**src/rtl/pcm_mute_ramp.sv**
```systemverilog
// rtl/pcm_mute_ramp.sv - soft-mute linear gain ramp on stereo PCM frames, one-cycle latency
// Optional build macro PCM_MUTE_RAMP_ROUND_EN selects round-half-up scaling instead of floor.
module pcm_mute_ramp #(
  parameter int RAMP_LOG2 = 6,
  parameter int CH_W      = 32
) (
  input  logic                clk,
  input  logic                reset,
  input  logic [2*CH_W-1:0]   in_data,
  input  logic                in_valid,
  input  logic                mute_req,
  output logic [2*CH_W-1:0]   out_data,
  output logic                out_valid,
  output logic                muted,
  output logic                ramping
);

  localparam int GW = RAMP_LOG2 + 1;
  localparam int PW = CH_W + GW + 1;
  localparam logic [GW-1:0] G_MAX  = {1'b1, {RAMP_LOG2{1'b0}}};
  localparam logic [GW-1:0] G_ONE  = {{RAMP_LOG2{1'b0}}, 1'b1};
  localparam logic [GW-1:0] G_ZERO = '0;

  typedef enum logic [1:0] {
    PASS  = 2'd0,
    DOWN  = 2'd1,
    MUTED = 2'd2,
    UP    = 2'd3
  } state_t;

  state_t        state, state_next;
  logic [GW-1:0] g, g_next;

  // Signed channel times unsigned gain, widened so neither sign nor magnitude is lost.
  function automatic logic [CH_W-1:0] scale(input logic [CH_W-1:0] ch,
                                            input logic [GW-1:0]   gain);
    logic signed [PW-1:0] a;
    logic signed [PW-1:0] b;
    logic signed [PW-1:0] p;
    a = $signed({{(GW + 1){ch[CH_W-1]}}, ch});
    b = $signed({{(CH_W + 1){1'b0}}, gain});
    p = a * b;
`ifdef PCM_MUTE_RAMP_ROUND_EN
    p = p + (PW'(1) <<< (RAMP_LOG2 - 1));
`else
    p = p + PW'(0);
`endif
    return CH_W'(p >>> RAMP_LOG2);
  endfunction

  always_comb begin
    state_next = state;
    case (state)
      PASS:  if (mute_req) state_next = DOWN;
      DOWN: begin
        if (!mute_req)                       state_next = UP;
        else if (in_valid && (g <= G_ONE))   state_next = MUTED;
      end
      MUTED: if (!mute_req) state_next = UP;
      UP: begin
        if (mute_req)                               state_next = DOWN;
        else if (in_valid && (g >= G_MAX - G_ONE))  state_next = PASS;
      end
      default: state_next = MUTED;
    endcase
  end

  // The step direction follows the state being entered, so a coincident frame reverses cleanly.
  always_comb begin
    g_next = g;
    if (in_valid) begin
      if ((state_next == DOWN || state_next == MUTED) && g != G_ZERO)
        g_next = g - G_ONE;
      else if ((state_next == UP || state_next == PASS) && g != G_MAX)
        g_next = g + G_ONE;
    end
  end

  always_ff @(posedge clk) begin
    if (reset) begin
      state     <= MUTED;
      g         <= G_ZERO;
      out_data  <= '0;
      out_valid <= 1'b0;
      muted     <= 1'b1;
      ramping   <= 1'b0;
    end else begin
      state     <= state_next;
      g         <= g_next;
      out_valid <= in_valid;
      if (in_valid)
        out_data <= {scale(in_data[2*CH_W-1:CH_W], g), scale(in_data[CH_W-1:0], g)};
      muted     <= (state_next == MUTED);
      ramping   <= (state_next == DOWN) || (state_next == UP);
    end
  end

endmodule

```
**config.mk**
```make
export PLATFORM = ihp-sg13g2
export DESIGN_NAME = pcm_mute_ramp
export DESIGN_NICKNAME = d
export VERILOG_FILES = /design/src/rtl/pcm_mute_ramp.sv
export SDC_FILE = /design/constraint.sdc
export NUM_CORES = 1
export LEC_CHECK = 0
export BUFFER_PORTS_ARGS = -buffer_cell sg13g2_buf_2
export CAP_MARGIN = 20
export CORE_MARGIN = 20
export CORE_UTILIZATION = 60
export CTS_CLUSTER_SIZE = 7
export DETAILED_ROUTE_END_ITERATION = 6
export PLACE_DENSITY_LB_ADDON = 0.3
export SLEW_MARGIN = 20
export SYNTH_ARGS = -nofsm -noshare
export SYNTH_HDL_FRONTEND = slang
export SYNTH_SLANG_ARGS = --single-unit
```
**constraint.sdc**
```tcl
create_clock -name clk -period 8.7 [get_ports clk]
set_clock_uncertainty 0.05 [all_clocks]
set_input_delay 0.435 -clock clk [delete_from_list [all_inputs] [get_ports clk]]
set_output_delay 0.435 -clock clk [all_outputs]
set_load 0.1 [all_outputs]
```
# == Word-level counts from Yosys, hierarchy flattened ==
# Index checks and enable logic that the tools add are counted.
# W data, S select, Z words.
# totals
register_bits,76
input_bits,68
rom_bits,0
mem_bits_rw,0
latchBits,0
output_inout_bits,67
memories,0
# op_classes
reduce_logical,12
shifts,0
n_mul,2
add_sub_neg,2
n_bitwise,0
magnitude_cmp,2
n_eq_ne,7
muxes,9
div,0
# op_table
cell,count
$mul A32 B8 Y38,2
$mux W7,2
$mux W2,6
$eq A2 B2 Y1 const B,4
$pmux W2 S4,1
$add A7 B1 Y7 const B,1
$ge A7 B6 Y1 const B,1
$le A7 B1 Y1 const B,1
$ne A7 B7 Y1 const B,1
$reduce_bool A7 Y1,1
$sub A7 B1 Y7 const B,1
$eq A2 B1 Y1 const B,2
$logic_and A1 B1 Y1,4
$logic_not A2 Y1,2
$logic_or A1 B1 Y1,3
$reduce_and A2 Y1,1
$reduce_bool A2 Y1,1

# == Longest topological paths before layout ==
# Gate-level depths: netlist (run 1).
# depth
ltp_word,10
mapped_depth,34
mapped_depth_nobuf,25

# == Worst setup path after synthesis (run 1) ==
# OpenSTA, ideal clock, no wires.
# synth_timing
path_type,input -> register
from,input port in_data[43]
to,register out_data[62]
arrival_time_ps,3580
n_path_buf,4
stages,29
setup_slack_ps,4948
setup_time_ps,122
cell_sequence,buf_4 -> nand2_1 -> xnor2_1 -> xnor2_1 -> xnor2_1 -> xnor2_1 -> mux2_1 -> a221oi_1 -> buf_2 -> a221oi_1 -> or3_1 -> buf_1 -> a221oi_1 -> nand4_1 -> nand3b_1 -> nand4_1 -> buf_1 -> o21ai_1 -> nand3_1 -> nand3_1 -> a221oi_1 -> or2_1 -> o21ai_1 -> nand3_1 -> a21o_1 -> a21oi_1 -> xnor2_1 -> a21oi_1 -> nor2_1
# synth_via
elab_chain_cells,1
# synth_rtl
element,line_no,rtl
start: declaration,9,"input logic [2*CH_W-1:0] in_data,"
$mul A32 B8 Y38,42,p = a * b;
end signal: assignment,92,"out_data <= {scale(in_data[2*CH_W-1:CH_W], g), scale(in_data[CH_W-1:0], g)};"
end: declaration,12,"output logic [2*CH_W-1:0] out_data,"
# No other way between the ends.
# A chain may end at the register's enable or synchronous reset.

# == Final worst setup path (run 1) ==
# layout_timing
from,register g[4]
to,register out_data[62]
# layout_via
elab_chain_cells,1
# layout_rtl
element,line_no,rtl
start: declaration,32,"logic [GW-1:0] g, g_next;"
start signal: assignment,89,g <= g_next;
$mul A32 B8 Y38,42,
# No other way between the ends.

==> results of run 1 <==
## Yosys cell counts (all sizes together), types with 104 or more instances
| library cell | n |
|---|---|
| nand2 | 677 |
| xnor2 | 453 |
| o21ai | 415 |
| buf | 406 |
| nor2 | 358 |
| a21oi | 237 |
| xor2 | 190 |
| nand2b | 155 |
| a22oi | 150 |
| and2 | 135 |
| or2 | 117 |
| nand3 | 104 |
## area by class of cell
type,instances,area (µm²),share of cell area [%]
Multi-Input combinational cell,3414,34000,80.0
Sequential cell,75,3670,8.65
Timing Repair Buffer,385,3040,7.15
Clock buffer,17,749,1.76
Tie cell,75,544,1.28
Inverter,84,457,1.08
Clock inverter,5,27.2,0.0640
## kinds of logic after synthesis
kind of cell,Yosys count,share of synthesized area [%]
AND/OR/NAND/NOR,1819,35.4
flip-flops,75,8.70
AO/OA/AOI/OAI,924,21.8
XOR/XNOR,643,22.1
other,1,0.0172
multiplexers,28,1.20
buffers and inverters,490,10.8
## state kept, by name, indices dropped and copies added (netlist names)
name       cells
out_valid      1
muted          1
state          2
g              7
out_data      64
## critical path: cells and delay by family (launching register included)
family                    cells  cell delay, ps
buffers and inverters         5             940
and+or+nand+nor              10            1190
AOI/OAI and AO/OA             7             920
DFF                           1             210
xor gates and xnor gates      8            1260
## per-layer routing
metal / track usage, % / part of all wire [%]
Metal5: 0 / 0.0047
Metal4: 0.183 / 5.6
Metal3: 17.1 / 41
Metal2: 30.8 / 54
## report_power, final
group	internal (mW)	switching (mW)	total, mW
clock	0.277	0.129	0.408
sequential	0.621	0.0461	0.667
combinational	1.36	2.34	3.70
total	2.26	2.51	4.78
## placed cells by master, fill, tap and decap left out, drive strengths merged
master / count
or2: 117
dfrbpq: 75
nor2b: 97
or3: 12
nor4: 13
a22oi: 150
a21oi: 237
and4: 3
nand2: 677
nand4: 42
xnor2: 453
inv: 89
a221oi: 36
nor2: 358
tiehi: 75
or4: 2
mux2: 28
nand3: 104
buf: 402
o21ai: 415
nor3: 76
nand2b: 155
and2: 135
xor2: 190
a21o: 86
and3: 12
nand3b: 16
## stage by stage
stage / std cells / setup WS [ps] / total power [mW] / cell area [µm²]
after global placement: 4033 / 4200 / 4.28 / 41700
after global routing: 4055 / 3480 / 5.16 / 42500
after CTS: 4055 / 4070 / 4.76 / 42500
after detailed placement: 4033 / 4100 / 4.34 / 41700
final: 4055 / 3990 / 4.78 / 42500
after floorplan: 4054 / 4950 / 3.83 / 42800
## worst paths after layout
| check | endpoint | slack (ps) | depth (start not counted) |
|---|---|---|---|
| worst min register to register | out_data[54] | 260 | 2 |
| worst max register to register | out_data[62] | 3990 | 30 |
| worst min-delay path | out_valid | 240 | 2 |
| worst max-delay path | out_data[62] | 3990 | 30 |
==> impl_metrics.csv, run 1 <==
group,metric,value,unit
synthesis,synth_area_leaders,"xnor2_1 16%, nand2_1 11%, o21ai_1 8.9%",
synthesis,synth-main-ff-cell,"dfrbpq_1",
grt,globalRouteTotalUtil,11.7,%
floorplan,taps,0,
synthesis,synthesis.area,42300,µm²
pwr,p_leak,1790,nW
clock_tree,cts.sinks,75,
timing,clock.fmax,212,MHz
route,firstDrtPassIters,5,
synthesis,avgSynthCellArea,10.6,µm²
outcome,status,"finished, violations left",
route,dr_wl_metal3,34.7,mm
timing,drv_fanout,1,
route,viasPerCell,6.17,
finish,nFillCells,4174,
timing,fin_crit,4710,ps
clock_tree,cts-hold-fix-buffers,0,
clock_tree,tritoncts,"done",
synthesis,ys_ff_latch,75,
floorplan,rows,69,
timing,fin_tns_setup,0,ps
timing,worst_pin_slew,393,ps
setup_path,endpoint_kind,"flip-flop",
synthesis,netlist_instances,3980,
finish,fin_util,61.5,%
flow_run,maxCapViolCount,0,
setup_path,crit_type,"flip-flop to flip-flop",
finish,layout-drive-gt1-share,4.29,%
setup_path,required,8820,ps
clock_tree,clockRootBuffer,"buf_8",
clock_tree,clkTransAtPathRegs,30,ps
floorplan,fp.dieH,305,µm
clock_tree,cts_buffer_depth,2,
setup_path,cp-startpoint,"g[4]",
finish,antenna_cells,0,
clock_tree,htreeDepth,4,
grt,grt_antenna_before_repair,0,
setup_path,slowest_stage,"xnor2_1",
synthesis,synth_cell_types,36,
setup_path,path_max_fanout,8,
route,vias,25000,
synthesis,synth.top_cell.area_share,15.6,%
grt,grt_max_degree,17,
setup_path,startpoint_type,"flip-flop",
floorplan,start_util,61.1,%
min_path,min_path_type,"input pin to flip-flop",
timing,hold_violations,0,
finish,finalNetCount,4120,
min_path,hold_path_startpoint,"reset",
timing,finalMaxSlewViolations,0,
setup_path,cpPeakStageDelay,250,ps
setup_path,reg2reg_from,"g[4]",
placed_design,port_buffers,134,
placed_design,place_hpwl,71.7,mm
pwr,ir_worst_vdd,6.69,mV
grt,grt_pass1_vias,22900,
clock_tree,post_cts_resized,0,
pwr,p_per_area,112,nW/µm²
synthesis,yosysTopAreaCell,"xnor2_1",
grt,overflow,0,
outcome,violations,"max-fanout violations",
timing,period_share,54.2,%
floorplan,fp.dieW,305,µm
finish,area.growth.synth_to_final,0.584,%
timing,hold_slack,239,ps
floorplan,floorplan.io_pins,135,
clock_tree,clock_latency,310,ps
synthesis,yosysWarningCount,1,
timing,rsz0062_at_grt,"false",
route,wl_metal2,45.8,mm
clock_tree,cts_setup_buffers,0,
floorplan,coreArea,69100,µm²
setup_path,cpMostUsedCell,"xnor2_1",
floorplan,die-area,93200,µm²
clock_tree,cts_buffers,17,
synthesis,ys_seq_area_share,8.70,%
setup_path,cp.arrival,4830,ps
route,routed_wl,85.3,mm
timing,relSlewSlack,84.3,%
route,antenna_left,0,
route,drc,0,
route,drt_iter0_markers,1616,
route,wire_per_inst,21.0,µm
timing,setup_viol,0,
route,routed-wl-metal4,4.77,mm
grt,grt_pass1_wl,137,mm
placed_design,gp_congestion,0.499,
Power figures use the tool's default switching activity.
==> run 2, diff against run 1 <==
Clock period 8.7 ns to 4.1 ns, I/O delays scaled along.
==> run 2 against run 1 <==
Die area is the same. Combinational power grew 130%. Register-to-register slack worse by 3900 ps. Sequential cell count stayed put. Critical path type unchanged. The run still ends with max-fanout violations unresolved.
==> impl_metrics.csv, run 2 (same netlist as run 1, synthesis figures left out) <==
group,metric,value,unit
grt,grt_antenna_before_repair,0,
timing,hold_violations,0,
finish,area.growth.synth_to_final,6.45,%
finish,final_common_cell,"nand2_1",
finish,design_area,45000,µm²
outcome,violations,"max-fanout violations",
timing,clock.fmax,250,MHz
pwr,p_leak,1690,nW
finish,fin_cells,4294,
placed_design,dp_slack,38.1,ps
finish,antenna_cells,0,
finish,layout-drive-gt1-share,7.50,%
pwr,p_clk_share,7.9,%
timing,rsz0062_at_grt,"true",
setup_path,endpoint_kind,"flip-flop",
floorplan,die-area,93200,µm²
pwr,total_power,10.9,mW
clock_tree,cts_buffer_depth,2,
floorplan,fp.dieW,305,µm
route,drt_iter0_markers,1568,
setup_path,r2r_slack,110,ps
grt,overflow,0,
finish,multiInputGateArea,34200,µm²
route,wl_metal2,47.6,mm
timing,period_share,97.4,%
placed_design,place_hpwl,73.6,mm
finish,top_regs,"out_data x64, g x7, state x2",
flow_run,maxCapViolCount,0,
setup_path,required,4230,ps
pwr,p_per_area,242,nW/µm²
clock_tree,clockRootBuffer,"buf_8",
route,drc,0,
finish,final_cell_mix,"654 x nand2_1, 453 x xnor2_1, 415 x o21ai_1, 384 x buf_1, 353 x nor2_1",
grt,grt_pass1_wl,141,mm
setup_path,cp_num_buf_inv,5,
pwr,p_switching,5.58,mW
setup_path,crit_type,"flip-flop to flip-flop",
finish,nFillCells,4028,
pwr,p_int,5.28,mW
floorplan,coreArea,69100,µm²
grt,globalRouteTotalUtil,12.0,%
route,routed_wl,90.3,mm
timing,worst_pin_slew,363,ps
timing,drv_fanout,1,
floorplan,rows,69,
route,antenna_left,0,
floorplan,taps,0,
setup_path,cpMostUsedCell,"o21ai_1",
setup_path,startpoint_type,"flip-flop",
finish,largest_reg_flops,64,
timing,fin_crit,3990,ps
pwr,sw_frac_of_total,51.3,%
setup_path,slowest_stage,"a221oi_1",
grt,grt_max_degree,17,
finish,finalNetCount,4359,
timing,finalMaxSlewViolations,0,
placed_design,port_buffers,134,
setup_path,cp.arrival,4120,ps
setup_path,cpPeakStageDelay,240,ps
setup_path,path_max_fanout,8,
route,firstDrtPassIters,5,
setup_path,cpLargestDelayFamily,"compound AO/OA/AOI/OAI gates",
timing,layout_setup_ws,105,ps
clock_tree,tritoncts,"done",
route,dr_wl_metal3,35.8,mm
route,vias,26200,
route,wire_per_inst,21.0,µm
clock_tree,cts.sinks,75,
pwr,ir_worst_vdd,9.28,mV
min_path,min_path_type,"input pin to flip-flop",
finish,regMostFlops,"out_data",
pwr,p_comb_share,78.8,%
clock_tree,clkTransAtPathRegs,30,ps
floorplan,start_util,61.1,%
placed_design,dp_cells,4130,
outcome,status,"finished, violations left",
grt,grt_pass1_vias,23500,
floorplan,fp.dieH,305,µm
placed_design,placedInstanceArea,42800,µm²
clock_tree,htreeDepth,4,
pwr,seqPwrFrac,13.2,%
timing,setup_viol,0,
floorplan,floorplan.io_pins,135,
clock_tree,clock_latency,310,ps
route,viasPerCell,6.10,
route,routed-wl-metal4,6.86,mm
finish,regArea,3680,µm²
placed_design,gp_congestion,0.509,
timing,relSlewSlack,85.5,%
clock_tree,cts_buffers,17,
run 2: changes by cell type in the layout (fill, tap and decap cells not counted), moves of 4 or more:
cell / previous run / this run
a21oi_1: 229 / 220
a21oi_2: 8 / 17
buf_1: 251 / 384
buf_2: 134 / 208
buf_4: 0 / 13
buf_8: 1 / 18
dfrbpq_1: 75 / 70
dfrbpq_2: 0 / 5
nand2_1: 667 / 654
nand2_2: 10 / 23
nor3_1: 75 / 71
nor3_2: 1 / 5
run 2: worst paths after layout:
| path | cells after the start | from | end |
|---|---|---|---|
| setup / recovery | 30 | g[3] | out_data[30] |
| hold / removal | 3 | in_valid | out_data[36] |
| setup reg to reg | 30 | g[3] | out_data[30] |
| hold reg to reg | 2 | out_data[17] | out_data[17] |
run 2: worst register-to-register path, delay by kind of cell (launching register included):
kind | cells | stage delay, ps
AO/OA/AOI/OAI | 17 | 1990
AND/OR/NAND/NOR | 6 | 770
buffers and inverters | 5 | 650
XOR/XNOR | 2 | 210
flip-flops | 1 | 200
run 2: power groups by stage:
stage                     sequential [mW]  clock, mW  combinational (mW)
final                                1.44      0.860                8.57
after global routing                 1.46      0.909                9.37
after CTS                            1.44      0.872                8.07
after detailed placement             1.45          0                8.04
after global placement               1.45          0                7.90
after floorplan                      2.11          0                6.02
run 2: layer usage:
metal,part of all wire [%],GRT usage [%],up-vias
Metal4,7.6,0.810,8
Metal3,40,17.4,916
Metal1,-,-,13700
Metal5,0.050,0,-
Metal2,53,31.3,11600
run 2: per-stage QoR:
| step | hold WS [ps] | setup TNS (ps) | util [%] |
|---|---|---|---|
| after floorplan | 326 | 0 | - |
| after global placement | 239 | 0 | 61.9 |
| after detailed placement | 254 | 0 | 61.9 |
| after CTS | 83.8 | 0 | 63.0 |
| after global routing | 15.5 | -1020 | 65.1 |
| final | 93.9 | 0 | 65.1 |
run 2: layout make-up:
class / instances / area share (%)
Clock buffer: 17 / 1.67
Sequential cell: 75 / 8.19
Clock inverter: 5 / 0.0605
Timing Repair Buffer: 624 / 11.8
Multi-Input combinational cell: 3414 / 76.0
Inverter: 84 / 1.02
Tie cell: 75 / 1.21
run 2: what timing repair did:
| item | CTS | global route |
|---|---|---|
| endpoints found under the hold margin | 2 | 0 |
| gates resized for setup | 0 | 81 |
| hold buffers | 1 | 0 |
| setup buffers | 0 | 141 |
| endpoints found under the setup margin | 0 | 16 |
==> run 3, diff against run 2 <==
Settings changed: CTS_BUF_LIST from default to sg13g2_buf_4.
==> run 3 against run 2 <==
The run still ends with max-fanout violations unresolved. Core utilization shrank 0.29 points. Largest cell class unchanged. Final cell count grew 0.93%. Sequential cell count is the same. Worst hold slack lost 6.4 ps. Register-to-register slack gained 20 ps. Non-clock buffer count grew 40. Largest power group unchanged.
==> impl_metrics.csv, run 3 (same netlist as run 1, synthesis figures left out) <==
group,metric,value,unit
outcome,status,"finished, violations left",
outcome,violations,"max-fanout violations",
route,vias,26400,
timing,fin_crit,3970,ps
pwr,p_comb_share,83.0,%
timing,setup_viol,0,
placed_design,dp_cells,4130,
flow_run,maxCapViolCount,0,
pwr,p_clk_share,3.3,%
setup_path,cpPeakStageDelay,260,ps
clock_tree,clkTransAtPathRegs,60,ps
route,viasPerCell,6.09,
floorplan,rows,69,
grt,grt_max_degree,17,
pwr,p_per_area,233,nW/µm²
setup_path,cp_num_buf_inv,3,
grt,overflow,0,
timing,hold_violations,0,
pwr,p_int,4.91,mW
min_path,min_path_type,"input pin to flip-flop",
setup_path,path_max_fanout,7,
floorplan,fp.dieW,305,µm
floorplan,start_util,61.1,%
timing,clock.fmax,252,MHz
route,drt_iter0_markers,1618,
floorplan,die-area,93200,µm²
setup_path,slowest_stage,"dfrbpq_2",
clock_tree,htreeDepth,4,
grt,busiest_layer,"Metal2",
route,antenna_left,0,
clock_tree,cts.sinks,75,
finish,nFillCells,4041,
clock_tree,cts_buffers,17,
setup_path,cp.arrival,4110,ps
finish,finalNetCount,4399,
pwr,sw_frac_of_total,53.0,%
pwr,ir_worst_vdd,7.46,mV
finish,area.growth.synth_to_final,5.99,%
placed_design,place_hpwl,73.6,mm
pwr,p_switching,5.53,mW
grt,grt_antenna_before_repair,0,
floorplan,floorplan.io_pins,135,
route,wire_per_inst,20.9,µm
finish,top_regs,"out_data x64, g x7, state x2",
clock_tree,tritoncts,"done",
pwr,total_power,10.4,mW
route,drc,0,
floorplan,taps,0,
pwr,seqPwrFrac,13.7,%
grt,globalRouteTotalUtil,11.9,%
finish,design_area,44800,µm²
timing,hold_slack,87.5,ps
route,firstDrtPassIters,5,
clock_tree,clock_latency,300,ps
setup_path,startpoint_type,"flip-flop",
timing,period_share,96.9,%
finish,largest_reg_flops,64,
timing,worst_pin_slew,366,ps
setup_path,crit_type,"flip-flop to flip-flop",
grt,grt_pass1_wl,140,mm
finish,regMostFlops,"out_data",
finish,final_common_cell,"nand2_1",
timing,fin_tns_setup,0,ps
grt,metal4_usage,0.773,%
setup_path,endpoint_kind,"flip-flop",
placed_design,placedInstanceArea,42800,µm²
timing,finalMaxSlewViolations,0,
finish,layout-drive-gt1-share,7.43,%
timing,rsz0062_at_grt,"true",
grt,grt_pass1_vias,23500,
floorplan,coreArea,69100,µm²
setup_path,required,4230,ps
setup_path,cpLargestDelayFamily,"XOR/XNOR gates",
clock_tree,cts_buffer_depth,2,
placed_design,gp_congestion,0.509,
grt,use_metal3,17.4,%
finish,fin_cells,4334,
finish,final_cell_mix,"649 x nand2_1, 453 x xnor2_1, 421 x buf_1, 415 x o21ai_1, 354 x nor2_1",
placed_design,port_buffers,134,
floorplan,fp.dieH,305,µm
pwr,p_leak,1690,nW
route,routed_wl,90.4,mm
clock_tree,clockRootBuffer,"buf_4",
timing,drv_fanout,1,
finish,antenna_cells,0,
grt,grtUsagemetal2,31.1,%
timing,relSlewSlack,85.4,%
## run 3: area by class of cell
class / count / area, µm² / share of cell area, %
multi-input combinational: 3414 / 34200 / 76.3
timing repair buffer: 664 / 5660 / 12.6
sequential: 75 / 3680 / 8.22
tie: 75 / 544 / 1.22
inverter: 84 / 459 / 1.03
clock buffer: 17 / 247 / 0.551
clock inverter: 5 / 27.2 / 0.0608
## run 3: final timing paths
kind | from | to | slack [ps] | cells after the start
max | g[4] | out_data[62] | 130 | 27
min | in_valid | out_data[36] | 90 | 3
max reg2reg | g[4] | out_data[62] | 130 | 27
min reg2reg | out_data[47] | out_data[47] | 270 | 2
## run 3: repair_timing
| item | CTS | global route |
|---|---|---|
| endpoints found under the hold margin | 3 | 0 |
| pin swaps | 2 | 192 |
| gates resized for setup | 1 | 78 |
| setup buffers | 3 | 178 |
| setup endpoints to repair | 1 | 16 |
| hold buffers | 1 | 0 |
## run 3: power by group through the flow
stage | logic (mW) | clock network [mW] | registers, mW
6_report | 8.67 | 0.349 | 1.43
4_1_cts | 8.08 | 0.356 | 1.44
2_1_floorplan | 6.02 | 0 | 2.11
3_5_place_dp | 8.04 | 0 | 1.45
5_1_grt | 9.47 | 0.387 | 1.45
3_3_place_gp | 7.90 | 0 | 1.45
## run 3: metrics by stage
step	util (%)	worst slack, ps
2_1_floorplan	-	522
3_3_place_gp	61.9	46.6
3_5_place_dp	61.9	38.1
4_1_cts	62.4	20.1
5_1_grt	64.8	-141
6_report	64.8	126
## run 3: worst register-to-register path: cells and delay by family (launching register included)
kind | cells | stage delay (ps)
AO/OA/AOI/OAI | 10 | 1090
flip-flops | 1 | 260
buffers and inverters | 3 | 350
XOR/XNOR | 7 | 1270
AND/OR/NAND/NOR | 7 | 860
## run 3: layer usage
metal | vias up | routed length (µm)
Metal5 | - | 26
Metal4 | 9 | 7170
Metal3 | 942 | 35900
Metal2 | 11700 | 47300
Metal1 | 13700 | -
